==> config.mk <==
export PLATFORM = ihp-sg13g2
export DESIGN_NAME = led_pattern_gen_flat
export DESIGN_NICKNAME = d
export VERILOG_FILES = /design/src/rtl/led_pattern_gen_if.sv /design/src/rtl/led_pattern_gen.sv /design/src/flat_wrapper.sv
export SDC_FILE = /design/constraint.sdc
export NUM_CORES = 1
export LEC_CHECK = 0
export BUFFER_PORTS_ARGS = -buffer_cell sg13g2_buf_4
export CAP_MARGIN = 5
export CORE_UTILIZATION = 50
export DETAILED_ROUTE_END_ITERATION = 16
export MAX_ROUTING_LAYER = Metal4
export PLACE_DENSITY_LB_ADDON = 0.1
export RECOVER_POWER = 100
export SETUP_SLACK_MARGIN = 0.1
export SLEW_MARGIN = 40
export SYNTH_ARGS = -nofsm -noshare
export SYNTH_HDL_FRONTEND = slang
export SYNTH_SLANG_ARGS = --single-unit
==> constraint.sdc <==
create_clock -name clk -period 2.43 [get_ports clk]
set_input_delay 0.243 -clock clk [delete_from_list [all_inputs] [get_ports clk]]
set_output_delay 0.243 -clock clk [all_outputs]
set_load 0.02 [all_outputs]
==> src/rtl/led_pattern_gen_if.sv <==
// Bus bundle for led_pattern_gen.
//   en   : global run enable
//   sel  : per-channel mode, channel i at sel[3*i+:3]
//   led  : registered patterns, channel i at led[LED_W*i+:LED_W]
//   step : one-cycle pulse the cycle after each pattern advance
// master = driver of en/sel, slave = the pattern generator.
interface led_pattern_gen_if #(
  parameter int NCH   = 3,
  parameter int LED_W = 8
);
  logic                 en;
  logic [3*NCH-1:0]     sel;
  logic [LED_W*NCH-1:0] led;
  logic                 step;

  modport master (output en, sel, input  led, step);
  modport slave  (input  en, sel, output led, step);
endinterface

==> src/rtl/led_pattern_gen.sv <==
// Multi-channel LED pattern generator.
// A shared prescaler produces a tick every DIV enabled cycles; each channel
// advances its own pattern on that tick according to its mode.
// Ports:
//   clk : clock, rising edge
//   rst : synchronous active-high reset
//   bus : led_pattern_gen_if.slave (en, sel in; led, step out)

// One LED channel: mode register, pattern register, bounce direction.
module led_chan #(
  parameter int LED_W = 8
) (
  input  logic             clk,
  input  logic             rst,
  input  logic             tick,
  input  logic [2:0]       sel,
  output logic [LED_W-1:0] p
);
  logic [2:0]       sel_q, sel_d;
  logic [LED_W-1:0] p_q, p_d;
  logic             dir_q, dir_d;   // 0 = toward MSB, 1 = toward bit0

  always_comb begin
    sel_d = sel_q;
    p_d   = p_q;
    dir_d = dir_q;
    // A mode change reloads immediately, even on a tick edge or with en low.
    if (sel != sel_q) begin
      sel_d = sel;
      dir_d = 1'b0;
      case (sel)
        3'd1, 3'd3:       p_d = LED_W'(1);
        3'd2:             p_d = {1'b1, {(LED_W-1){1'b0}}};
        3'd0, 3'd4, 3'd5: p_d = '0;
        default:          p_d = '1;
      endcase
    end else if (tick) begin
      case (sel_q)
        3'd1: p_d = {p_q[LED_W-2:0], p_q[LED_W-1]};
        3'd2: p_d = {p_q[0], p_q[LED_W-1:1]};
        3'd3: begin
          // Turn around on the end LED so the end value is not repeated.
          if (!dir_q && p_q[LED_W-1]) begin
            dir_d = 1'b1;
            p_d   = p_q >> 1;
          end else if (dir_q && p_q[0]) begin
            dir_d = 1'b0;
            p_d   = p_q << 1;
          end else begin
            p_d   = dir_q ? (p_q >> 1) : (p_q << 1);
          end
        end
        3'd4: p_d = ~p_q;
        3'd5: p_d = (&p_q) ? '0 : {p_q[LED_W-2:0], 1'b1};
        default: ;
      endcase
    end
  end

  always_ff @(posedge clk) begin
    if (rst) begin
      sel_q <= '0;
      p_q   <= '0;
      dir_q <= 1'b0;
    end else begin
      sel_q <= sel_d;
      p_q   <= p_d;
      dir_q <= dir_d;
    end
  end

  assign p = p_q;
endmodule

module led_pattern_gen #(
  parameter int NCH   = 3,
  parameter int LED_W = 8,
  parameter int DIV   = 4,
  parameter int DIV_W = 16
) (
  input  logic               clk,
  input  logic               rst,
  led_pattern_gen_if.slave   bus
);
  localparam logic [DIV_W-1:0] CNT_LAST = DIV_W'(DIV-1);

  logic [DIV_W-1:0] cnt_q, cnt_d;
  logic             step_q, step_d;
  logic             tick;
  logic [NCH-1:0][LED_W-1:0] p_arr;

  always_comb begin
    cnt_d = cnt_q;
    tick  = 1'b0;
    if (bus.en) begin
      if (cnt_q == CNT_LAST) begin
        cnt_d = '0;
        tick  = 1'b1;
      end else begin
        cnt_d = cnt_q + 1'b1;
      end
    end
    step_d = tick;
  end

  always_ff @(posedge clk) begin
    if (rst) begin
      cnt_q  <= '0;
      step_q <= 1'b0;
    end else begin
      cnt_q  <= cnt_d;
      step_q <= step_d;
    end
  end

  for (genvar g = 0; g < NCH; g++) begin : g_chan
    led_chan #(.LED_W(LED_W)) u_chan (
      .clk  (clk),
      .rst  (rst),
      .tick (tick),
      .sel  (bus.sel[3*g +: 3]),
      .p    (p_arr[g])
    );
  end

  assign bus.led  = p_arr;
  assign bus.step = step_q;
endmodule

==> src/flat_wrapper.sv <==
// flat-port wrapper written by rule: the top's interface ports become plain ports
module led_pattern_gen_flat 
#(
  parameter int NCH   = 3,
  parameter int LED_W = 8,
  parameter int DIV   = 4,
  parameter int DIV_W = 16
)
  (clk, rst, bus_en, bus_sel, bus_led, bus_step);
  led_pattern_gen_if #(.NCH(NCH), .LED_W(LED_W)) bus_i ();
  input  logic clk;
  input  logic rst;
  input wire logic [$bits(bus_i.en)-1:0] bus_en;
  input wire logic [$bits(bus_i.sel)-1:0] bus_sel;
  output wire logic [$bits(bus_i.led)-1:0] bus_led;
  output wire logic [$bits(bus_i.step)-1:0] bus_step;
  assign bus_i.en = bus_en;
  assign bus_i.sel = bus_sel;
  assign bus_led = bus_i.led;
  assign bus_step = bus_i.step;
  led_pattern_gen #(.NCH(NCH), .LED_W(LED_W), .DIV(DIV), .DIV_W(DIV_W)) u_core (.clk(clk), .rst(rst), .bus(bus_i));
endmodule
# Word level (Yosys, flattened, before mapping)
# Index checks and enable logic that the tools add are counted.
# totals
regBits	53
input_bits	12
word_cells	121
# classes
n_addsub	1
n_eq_ne	34
n_mux	33
bitwise_logic	3
n_reduce_logical	39
# op_table
cell	count
$mux W8	18
$pmux W8 S5	3
$pmux W8 S3	3
$eq A3 B2 Y1 const B	12
$eq A3 B3 Y1 const B	12
$not A8 Y8	3
$reduce_and A8 Y1	3
$eq A3 B1 Y1 const B	6
$reduce_bool A6 Y1	3
$add A16 B1 Y16 const B	1
$eq A16 B2 Y1 const B	1
$mux W16	1
$reduce_bool A2 Y1	6
$reduce_or A2 Y1	6
$logic_not A3 Y1	3
$ne A3 B3 Y1	3
$reduce_and A3 Y1	3
$reduce_or A3 Y1	3
$mux W1	8
$logic_and A1 B1 Y1	6
$reduce_and A2 Y1	3
$logic_not A1 Y1	3

# Logic depth before layout (Yosys ltp)
# Gate-level depths: netlist of run 1.
# logic_depth
word_depth	6
ltp_mapped	9

# By module
# Synthesis of run 1 repeated with hierarchy kept, for this count alone.
# hier_totals
cells_unflattened	488
area_unflattened_um2	6972.6
# by_module_without_submodules
mod	instances	cells_per_inst	area_per_inst_um2	seq_area_each_um2
led_chan	3	134	1798.0	587.9
led_pattern_gen	1	86	1578.5	832.8

# Worst setup path after synthesis of run 1
# No wires, ideal clock.
# synth_timing
kind	input port to flip-flop
startpoint	in bus_en
endpoint	reg u_core.g_chan[2].u_chan.p_q[6]
setup_time_ns	0.124
arrival_time_ns	1.167
t_required_ns	2.306
setup_slack_ns	1.139
path_stages	9
cell_sequence	and3_1 > buf_8 > nand3_1 > nor2_2 > a21o_2 > buf_8 > and2_2 > buf_8 > a21oi_2
# synth_via
elab_chain_cells	3
# synth_rtl
element	line_no	text
start: declaration	flat_wrapper.sv:13	input wire logic [$bits(bus_i.en)-1:0] bus_en;
$mux W1	led_pattern_gen.sv:95	if (bus.en) begin
$reduce_bool A2 Y1 (no source line)	n/a	
$reduce_and A2 Y1 (no source line)	n/a	
end signal: assignment	led_pattern_gen.sv:67	p_q <= p_d;
end: declaration	led_pattern_gen.sv:20	logic [LED_W-1:0] p_q, p_d;
# Every way passes these cells.
# A chain may end at the register's enable or synchronous reset.

# Worst setup path in the final report of run 1
# layout_timing
startpoint	reg u_core.cnt_q[9]
endpoint	reg u_core.g_chan[0].u_chan.p_q[0]
# layout_via
elab_chain_cells	5
# layout_rtl
element	line_no	text
start: declaration	led_pattern_gen.sv:87	logic [DIV_W-1:0] cnt_q, cnt_d;
start signal: assignment	led_pattern_gen.sv:111	cnt_q <= cnt_d;
$eq A16 B2 Y1	led_pattern_gen.sv:96	if (cnt_q == CNT_LAST) begin
$mux W1	led_pattern_gen.sv:96	
$mux W1	led_pattern_gen.sv:95	
$reduce_bool A2 Y1 (no source line)	n/a	
$reduce_and A2 Y1 (no source line)	n/a	
end signal: assignment	led_pattern_gen.sv:67	
end: declaration	led_pattern_gen.sv:20	
# Every way passes these cells.

==> summary.txt, run 1 <==
Routing
  – Pre-Repair DR Iteration Count: 4
  – Routed WL: between 10 and 15 mm
  – Via count: ~3200
  – Detail-routed via count per cell: slightly above 6
  – DRC: 0
  – DRT antenna net count: 0
  – Starting DRT DRC Count: around 260
  – Drt wl/cell: around 22 um

Outcome
  – Status: completed

Die
  – Die X: between 100 and 150 um
  – Die area: between 20000 and 25000 um^2
  – Core box area: approximately 12000 um^2
  – # IOs: 37
  – Starting Density: 51.78%
  – Site Rows: 29
  – Die height: 147.9 um
  – Tap cells: 0

Final layout
  – Most frequent cells in the layout: dfrbpq_1, tiehi, buf_1
  – Final instance area: slightly below 7000 um^2
  – NumNets Final: between 500 and 600
  – ANT cells: 0
  – Fraction of layout cells with a size suffix above 1: under 10%
  – Final Util: 56.45%
  – # fillers: 717
  – Layout area overhead: 9.021%

Job
  – Max-Cap Viols: 0

Clock tree
  – Setup bufs post-CTS: 0
  – Clock sinks: between 50 and 60
  – TritonCTS Buffers: 9
  – Clk slew on worst S/H paths: 50 ps
  – H-tree depth: 3
  – Hold_buf cts: 0
  – CTS Root Cell: buf_4
  – Clock latency on the worst-skew pair: about 240 ps
  – CTS tree: built
  – Post-CTS Resized: 0
  – Max clock buf depth: 2

STA
  – Relative slew slack: 85.91%
  – Clock Skew: approximately 11 ps
  – Setup TNS: 0 ps
  – RSZ-0062 raised after global routing: false
  – Final worst path period need: 1845 ps
  – Max Fclk: ~540 MHz
  – Worst slew pin tran: approximately 350 ps
  – Fin. Hold Viols: 0
  – Slew Limit Fails: 0
  – Max-fanout violation count: 0
  – Fin crit share: 75.92%
  – Final setup violation count: 0

Yosys
  – Synth area leaders: dfrbpq_1, a221oi_1, a21oi_1
  – Average cell area after synthesis: 14.56 um^2
  – Yosys warnings: 1
  – Post-Syn Area: 6376 um^2
  – Sequential area share after synthesis: between 40% and 50%
  – Largest area contributor in the netlist: dfrbpq_1
  – Register bit count reported by yosys: between 50 and 60
  – Top cell type's share of synthesized area: about two fifths
  – Synthesized instance count: between 400 and 500
  – Library cells used by synthesis: 37

Worst setup path
  – CP max FO: 8
  – WP data arrival: just under 2000 ps
  – Setup CP Type: flop to flop
  – CP endpoint kind: flop
  – Worst EP required: ~2500 ps
  – CP Launch Type: flop

Place
  – Placed cell area: between 7000 and 8000 um^2
  – Gpl congestion: about 0.6
  – Post-DP HPWL: about 8.6 mm
  – IO buf count: 36

GRT
  – First-pass GRT wire length: around 19 mm
  – Gr ovfl total: 0
  – GRT Total Usage: 9.904%
  – Largest net degree at the start of global routing: 9
  – Initial antenna violation count: 0
  – Number of global-route vias before repair: 3159

Power and ir drop
  – Lkg Pwr: 355.6 nW
  – PwrDens: ~260 nW/um^2
  – Pwr Total: between 1.5 and 2 mW
  – Peak supply drop: 5144 uV

Worst hold path
  – Worst Hold Class: primary input to flop
critical path, stage by stage, from the launching register on:
cell and delay [ps]:
dfrbpq_1 230, nor4_1 310, nand3_1 200, nor2_1 320, a21oi_1 190, nor2b_1 310, a221oi_1 140
worst paths after layout:
path / cells past startpoint / slack [ps] / start / endpoint
worst min register to register: 2 / 330 / u_core.cnt_q[0] / u_core.cnt_q[0]
worst max register to register: 6 / 590 / u_core.cnt_q[9] / u_core.g_chan[0].u_chan.p[0]
worst min-delay path: 2 / 170 / bus_sel[4] / u_core.g_chan[1].u_chan.sel_q[1]
worst max-delay path: 6 / 590 / u_core.cnt_q[9] / u_core.g_chan[0].u_chan.p[0]
layer usage:
metal	GRT usage, %	vias to the layer above	part of all wire (%)	wire, um
Metal1	-	1674	-	-
Metal2	18.35	1457	52	5911
Metal3	11.02	86	44	5031
Metal4	0	0	3.3	370
Metal5	-	-	0	0
registers in the layout (all words and copies together), names as in the netlist:
name	flops
u_core.bus.step	1
u_core.cnt_q	16
u_core.g_chan.u_chan.dir_q	3
u_core.g_chan.u_chan.p	24
u_core.g_chan.u_chan.sel_q	9
cells by family after synthesis:
kind of cell	after synthesis	synth area share, %
AND/OR/NAND/NOR	189	26.98
AO/OA/AOI/OAI	105	17.98
buffers and inverters	63	7.940
flip-flops	53	40.73
XOR/XNOR	25	5.692
multiplexers	2	0.5692
other	1	0.1138
power breakdown:
part / total [mW] / internal, mW / switching (mW)
clock network: 0.336 / 0.141 / 0.195
registers: 1.27 / 1.23 / 0.0433
logic: 0.229 / 0.0842 / 0.145
layout make-up:
class,count,area (um^2),area share (%)
clock buffer,9,130.6,1.879
inverter,28,152.4,2.193
sequential,53,2596,37.35
clock inverter,3,16.33,0.2349
tie,53,384.7,5.534
multi-input combinational,321,3206,46.12
timing repair buffer,54,464.5,6.682
cell usage after synthesis:
master / n
a22oi_1: 10
nor2_1: 37
buf_1: 19
and2_2: 1
nor3_1: 14
nor4_2: 2
or4_1: 1
nand3_1: 28
a21oi_1: 32
nor2b_2: 3
inv_1: 28
nor3_2: 1
dfrbpq_1: 53
or2_1: 4
or3_1: 2
tiehi: 1
buf_8: 3
nor4_1: 4
and2_1: 6
buf_2: 8
a21o_2: 1
buf_4: 5
nand2_1: 32
nand3b_1: 3
a21o_1: 5
xnor2_1: 12
nor2b_1: 22
xor2_1: 13
a221oi_1: 21
and3_1: 5
nand4_1: 10
nor2_2: 1
a21oi_2: 7
nand2b_1: 10
mux2_1: 2
and4_1: 3
o21ai_1: 29
per-stage QoR:
step	hold slack [ps]	setup WS, ps	cells
floorplan	298.1	1139	490
global placement	312.7	845.9	509
detailed placement	318.8	797.4	509
CTS	155.0	856.1	521
global route	141.2	428.3	521
finish	168.8	585.2	521
(Power assumes the default switching activity.)
==> run 2, diff against run 1 <==
==> constraint.sdc (replaced) <==
create_clock -name clk -period 1.7 [get_ports clk]
set_input_delay 0.17 -clock clk [delete_from_list [all_inputs] [get_ports clk]]
set_output_delay 0.17 -clock clk [all_outputs]
set_load 0.02 [all_outputs]
==> summary.txt, run 2 (same netlist as run 1, synthesis figures left out) <==
Outcome
  – Status: completed

Die
  – Site Rows: 29
  – # IOs: 37
  – Core box area: approximately 12000 um^2
  – Die height: roughly 150 um
  – Starting Density: about 52%
  – Tap cells: 0
  – Die X: approximately 150 um
  – Die area: roughly 22000 um^2

Routing
  – DRT antenna net count: 0
  – Via count: ~3200
  – Detail-routed via count per cell: a little over 6
  – Pre-Repair DR Iteration Count: 4
  – Drt wl/cell: 21.30 um
  – Routed WL: approximately 11 mm
  – DRC: 0
  – Starting DRT DRC Count: 248

Worst setup path
  – WP data arrival: ~1600 ps
  – Worst r2r src: u_core.cnt_q[0]
  – Reg2reg path depth: 6
  – Setup CP Type: flop to flop
  – CP Launch Type: flop
  – CP endpoint kind: flop
  – Worst EP required: about 1800 ps
  – R2R Path End: u_core.cnt_q[15]
  – CP max FO: 7
  – R2R Setup Slk: around 250 ps

STA
  – Fin. Hold Viols: 0
  – Final worst setup slack: 249.4 ps
  – Max-fanout violation count: 0
  – Clock Skew: roughly 8.0 ps
  – Max Fclk: between 600 and 700 MHz
  – RSZ-0062 raised after global routing: false
  – Final setup violation count: 0
  – Slew Limit Fails: 0
  – Fin crit share: approximately 85%
  – Relative slew slack: 85.90%
  – Worst slew pin tran: around 350 ps
  – Setup TNS: 0 ps
  – Final worst path period need: 1451 ps

GRT
  – Number of global-route vias before repair: roughly 3300
  – Initial antenna violation count: 0
  – Gr ovfl total: 0
  – GRT Total Usage: 10.08%
  – Gr busiest metal: Metal2
  – Metal2 Use GR: a little under a fifth
  – GR Util Metal4: 0%
  – Largest net degree at the start of global routing: 9
  – GRT Metal3 Usage: 11.57%
  – First-pass GRT wire length: around 19 mm

Final layout
  – # fillers: 713
  – Multi-input gate area: about 3300 um^2
  – Layout area overhead: 10.84%
  – NumNets Final: between 500 and 600
  – Register Area: around 2600 um^2
  – Final instance area: about 7100 um^2
  – ANT cells: 0
  – Max FFs per register: 24
  – Most frequent cells in the layout: dfrbpq_1, tiehi, buf_1
  – Fraction of layout cells with a size suffix above 1: between 6 and 7%

Place
  – Post-DP HPWL: ~8.5 mm
  – IO buf count: 36
  – Placed cell area: between 7000 and 8000 um^2
  – Gpl congestion: ~0.6
  – Pre-CTS setup slack: roughly 200 ps

Clock tree
  – Post-CTS Resized: 0
  – Max clock buf depth: 2
  – Clock sinks: 53
  – Clock latency on the worst-skew pair: ~230 ps
  – TritonCTS Buffers: 9
  – Clk slew on worst S/H paths: around 50 ps
  – CTS tree: built
  – CTS Root Cell: buf_4
  – H-tree depth: 3

Power and ir drop
  – PwrDens: around 370 nW/um^2
  – Peak supply drop: 3751 uV
  – Lkg Pwr: about 350 nW

Worst hold path
  – Worst hold endpoint: u_core.g_chan[1].u_chan.sel_q[0]
  – WHS Path Cells: 2
  – Worst Hold Class: primary input to flop
  – Hold path startpoint: bus_sel[3]

Job
  – Max-Cap Viols: 0
==> run 2: cell count changes in the layout (fill, tap and decap cells not counted), sizes merged <==
cell,before,now
buf,63,70
==> run 2: critical path: stages (launching register included) <==
cell,delay (ps)
dfrbpq_1,210
and3_1,220
nand4_1,240
nor3_1,300
nand4_1,190
xor2_1,130
nor2_1,50
==> run 2: worst max-delay path by stage <==
stage / start / endpoint / cells past startpoint / slack, ps
floorplan: u_core.cnt_q[0] / u_core.g_chan[2].u_chan.p[6] / 9 / 450
global placement: bus_en / u_core.g_chan[2].u_chan.p[5] / 8 / 260
detailed placement: bus_en / u_core.g_chan[2].u_chan.p[1] / 8 / 200
CTS: u_core.cnt_q[0] / u_core.g_chan[2].u_chan.p[1] / 7 / 200
global route: u_core.cnt_q[0] / u_core.cnt_q[15] / 6 / 100
finish: u_core.cnt_q[0] / u_core.cnt_q[15] / 6 / 250
==> run 2: cell type report <==
class                           count  share of cell area [%]
Sequential cell                    53                   36.74
Timing Repair Buffer               61                   7.522
Clock inverter                      3                  0.2311
Inverter                           28                   2.157
Clock buffer                        9                   1.849
Tie cell                           53                   5.443
Multi-Input combinational cell    321                   46.06
==> run 2: what timing repair did <==
item                                    in CTS  in global routing
hold buffers                                 0                  0
endpoints found under the setup margin       0                 17
setup buffers                                0                  2
==> run 2: per-stage QoR <==
step                power, mW  std cells  util [%]  hold WS [ps]
CTS                     2.681        526     58.77         82.93
global route            2.739        528     57.40         64.90
finish                  2.627        528     57.40         97.85
global placement        2.210        514     57.57         313.4
detailed placement      2.214        514     57.57         315.0
floorplan               2.087        490         -         260.1
==> run 2: metal layers <==
layer | wire (um) | vias to the layer above | share of wire (%)
Metal1 | - | 1696 | -
Metal2 | 6026 | 1438 | 54
Metal3 | 5038 | 50 | 45
Metal4 | 182 | 0 | 1.6
Metal5 | 0 | - | 0
==> run 2: power by group <==
part | switching (mW) | internal, mW
registers | 0.0601 | 1.76
logic | 0.214 | 0.126
clock network | 0.266 | 0.201
==> run 3, diff against run 2 <==
--- a/config.mk
+++ b/config.mk
@@ -7,12 +7,13 @@
 export LEC_CHECK = 0
 export BUFFER_PORTS_ARGS = -buffer_cell sg13g2_buf_4
 export CAP_MARGIN = 5
+export CORE_MARGIN = 20
 export CORE_UTILIZATION = 50
 export DETAILED_ROUTE_END_ITERATION = 16
 export MAX_ROUTING_LAYER = Metal4
 export PLACE_DENSITY_LB_ADDON = 0.1
 export RECOVER_POWER = 100
-export SETUP_SLACK_MARGIN = 0.1
+export SETUP_SLACK_MARGIN = 0.3
 export SLEW_MARGIN = 40
 export SYNTH_ARGS = -nofsm -noshare
 export SYNTH_HDL_FRONTEND = slang
==> summary.txt, run 3 (same netlist as run 1, synthesis figures left out) <==
Outcome
  – Status: completed

STA
  – Final worst path period need: ~1400 ps
  – Slew Limit Fails: 0
  – Final worst setup slack: 271.5 ps
  – Max-fanout violation count: 0
  – Fin. Hold Viols: 0
  – RSZ-0062 raised after global routing: false
  – Relative slew slack: between 80% and 90%
  – Setup TNS: 0 ps
  – Worst slew pin tran: a little over 300 ps
  – Final setup violation count: 0
  – Fin crit share: between 80% and 90%
  – Max Fclk: roughly 700 MHz
  – Clock Skew: between 6 and 7 ps

Routing
  – DR top layer: Metal4
  – Wl on Metal2: between 6 and 7 mm
  – Pre-Repair DR Iteration Count: 4
  – Via count: about 3200
  – Metal4 WL: approximately 270 um
  – DRT antenna net count: 0
  – DR WL Metal3: about 5.1 mm
  – DRC: 0
  – Drt wl/cell: 21.83 um
  – Routed WL: approximately 12 mm
  – Starting DRT DRC Count: 221
  – Detail-routed via count per cell: 6.024

Final layout
  – Max FFs per register: 24
  – ANT cells: 0
  – Multi-input gate area: 3284 um^2
  – Most frequent cells in the layout: tiehi, buf_1, dfrbpq_1
  – NumNets Final: roughly 550
  – Fraction of layout cells with a size suffix above 1: roughly 9.0%
  – Final Util: 58.22%
  – Layout area overhead: 12.44%
  – Register Area: between 2000 and 3000 um^2
  – # fillers: 718
  – Final instance area: a little over 7000 um^2
  – Commonest non-fill, non-tap cell in the layout: tiehi

Clock tree
  – Clock latency on the worst-skew pair: roughly 230 ps
  – TritonCTS Buffers: 9
  – CTS Root Cell: buf_4
  – H-tree depth: 3
  – CTS tree: built
  – Hold_buf cts: 0
  – Clk slew on worst S/H paths: 50 ps
  – Max clock buf depth: 2
  – Clock sinks: between 50 and 60

Worst setup path
  – CP max FO: 8
  – Crit path cell chain: and3_1 > nand3_1 > nor2_1 > buf_8 > a21oi_1 > buf_2 > a221oi_1
  – R2R Setup Slk: 270 ps
  – Setup CP Type: flop to flop
  – CP endpoint kind: flop
  – CP Launch Type: flop
  – Family with the most delay on the worst path: simple AND/OR/NAND/NOR gates
  – Slowest cell on the critical path: and3_1
  – Crit path largest cell delay: between 200 and 250 ps
  – Worst EP required: approximately 1800 ps
  – WP data arrival: around 1500 ps
  – Worst r2r src: u_core.cnt_q[0]
  – R2R Path End: u_core.g_chan[0].u_chan.p[2]
  – Critical path buffer and inverter count: 2
  – Reg2reg path depth: 7
  – CP Capture Point: u_core.g_chan[0].u_chan.p[2]
  – CP Depth: 7
  – Worst setup path startpoint: u_core.cnt_q[0]

Die
  – Site Rows: 29
  – Tap cells: 0
  – Die area: between 20000 and 25000 um^2
  – Core box area: 12310 um^2
  – Die X: approximately 150 um
  – Die height: 152.9 um
  – Starting Density: just over 50%
  – # IOs: 37

Worst hold path
  – Worst Hold Class: primary input to flop

Power and ir drop
  – Peak supply drop: around 3600 uV
  – Pwr Total: 2.650 mW
  – PwrDens: 369.6 nW/um^2
  – Lkg Pwr: between 300 and 400 nW

Place
  – Post-DP HPWL: 8.612 mm
  – Pre-CTS setup slack: around 180 ps
  – IO buf count: 36
  – Gpl congestion: 0.6228
  – Placed cell area: about 7000 um^2

GRT
  – Number of global-route vias before repair: between 3000 and 4000
  – Initial antenna violation count: 0
  – Largest net degree at the start of global routing: 9
  – GRT Total Usage: a little under a tenth
  – Gr ovfl total: 0
  – First-pass GRT wire length: around 19 mm

Job
  – Max-Cap Viols: 0
## run 3: final cells by class
| type | instances | area share, % |
|---|---|---|
| clock buffers | 9 | 1.822 |
| clock inverters | 3 | 0.2278 |
| inverters | 28 | 2.126 |
| multi-input cells | 321 | 45.81 |
| flip-flops and latches | 53 | 36.29 |
| tie cells | 53 | 5.366 |
| repair buffers | 68 | 8.352 |
## run 3: stage by stage
stage / std cells / hold slack, ps
finish: 535 / 90.67
global route: 535 / 63.64
CTS: 530 / 77.77
detailed placement: 514 / 326.3
global placement: 514 / 310.0
floorplan: 490 / 260.1
## run 3: how the worst min path moves through the flow
stage / start / endpoint / slack [ps] / depth (start not counted)
2_1_floorplan: bus_sel[0] / u_core.g_chan[0].u_chan.sel_q[0] / 260 / 1
3_3_place_gp: u_core.cnt_q[0] / u_core.cnt_q[0] / 310 / 2
3_5_place_dp: u_core.cnt_q[0] / u_core.cnt_q[0] / 330 / 2
4_1_cts: bus_sel[1] / u_core.g_chan[0].u_chan.sel_q[1] / 80 / 2
5_1_grt: bus_sel[1] / u_core.g_chan[0].u_chan.sel_q[1] / 60 / 2
6_report: bus_sel[1] / u_core.g_chan[0].u_chan.sel_q[1] / 90 / 2
## run 3: per-layer routing
metal | vias up | GRT usage (%)
Metal1 | 1706 | -
Metal5 | - | -
Metal4 | 0 | 0
Metal2 | 1466 | 17.47
Metal3 | 51 | 10.43
## run 3: timing repair
item / CTS / global route
setup buffers: 4 / 5
setup endpoints to repair: 18 / 26
gates resized for setup: 1 / 14
gates cloned: 0 / 0
pin swaps: 2 / 9
## run 3: report_power, final
part | switching (mW) | total [mW] | internal, mW
Sequential | 0.0606 | 1.82 | 1.76
Combinational | 0.217 | 0.348 | 0.131
Clock | 0.279 | 0.480 | 0.201
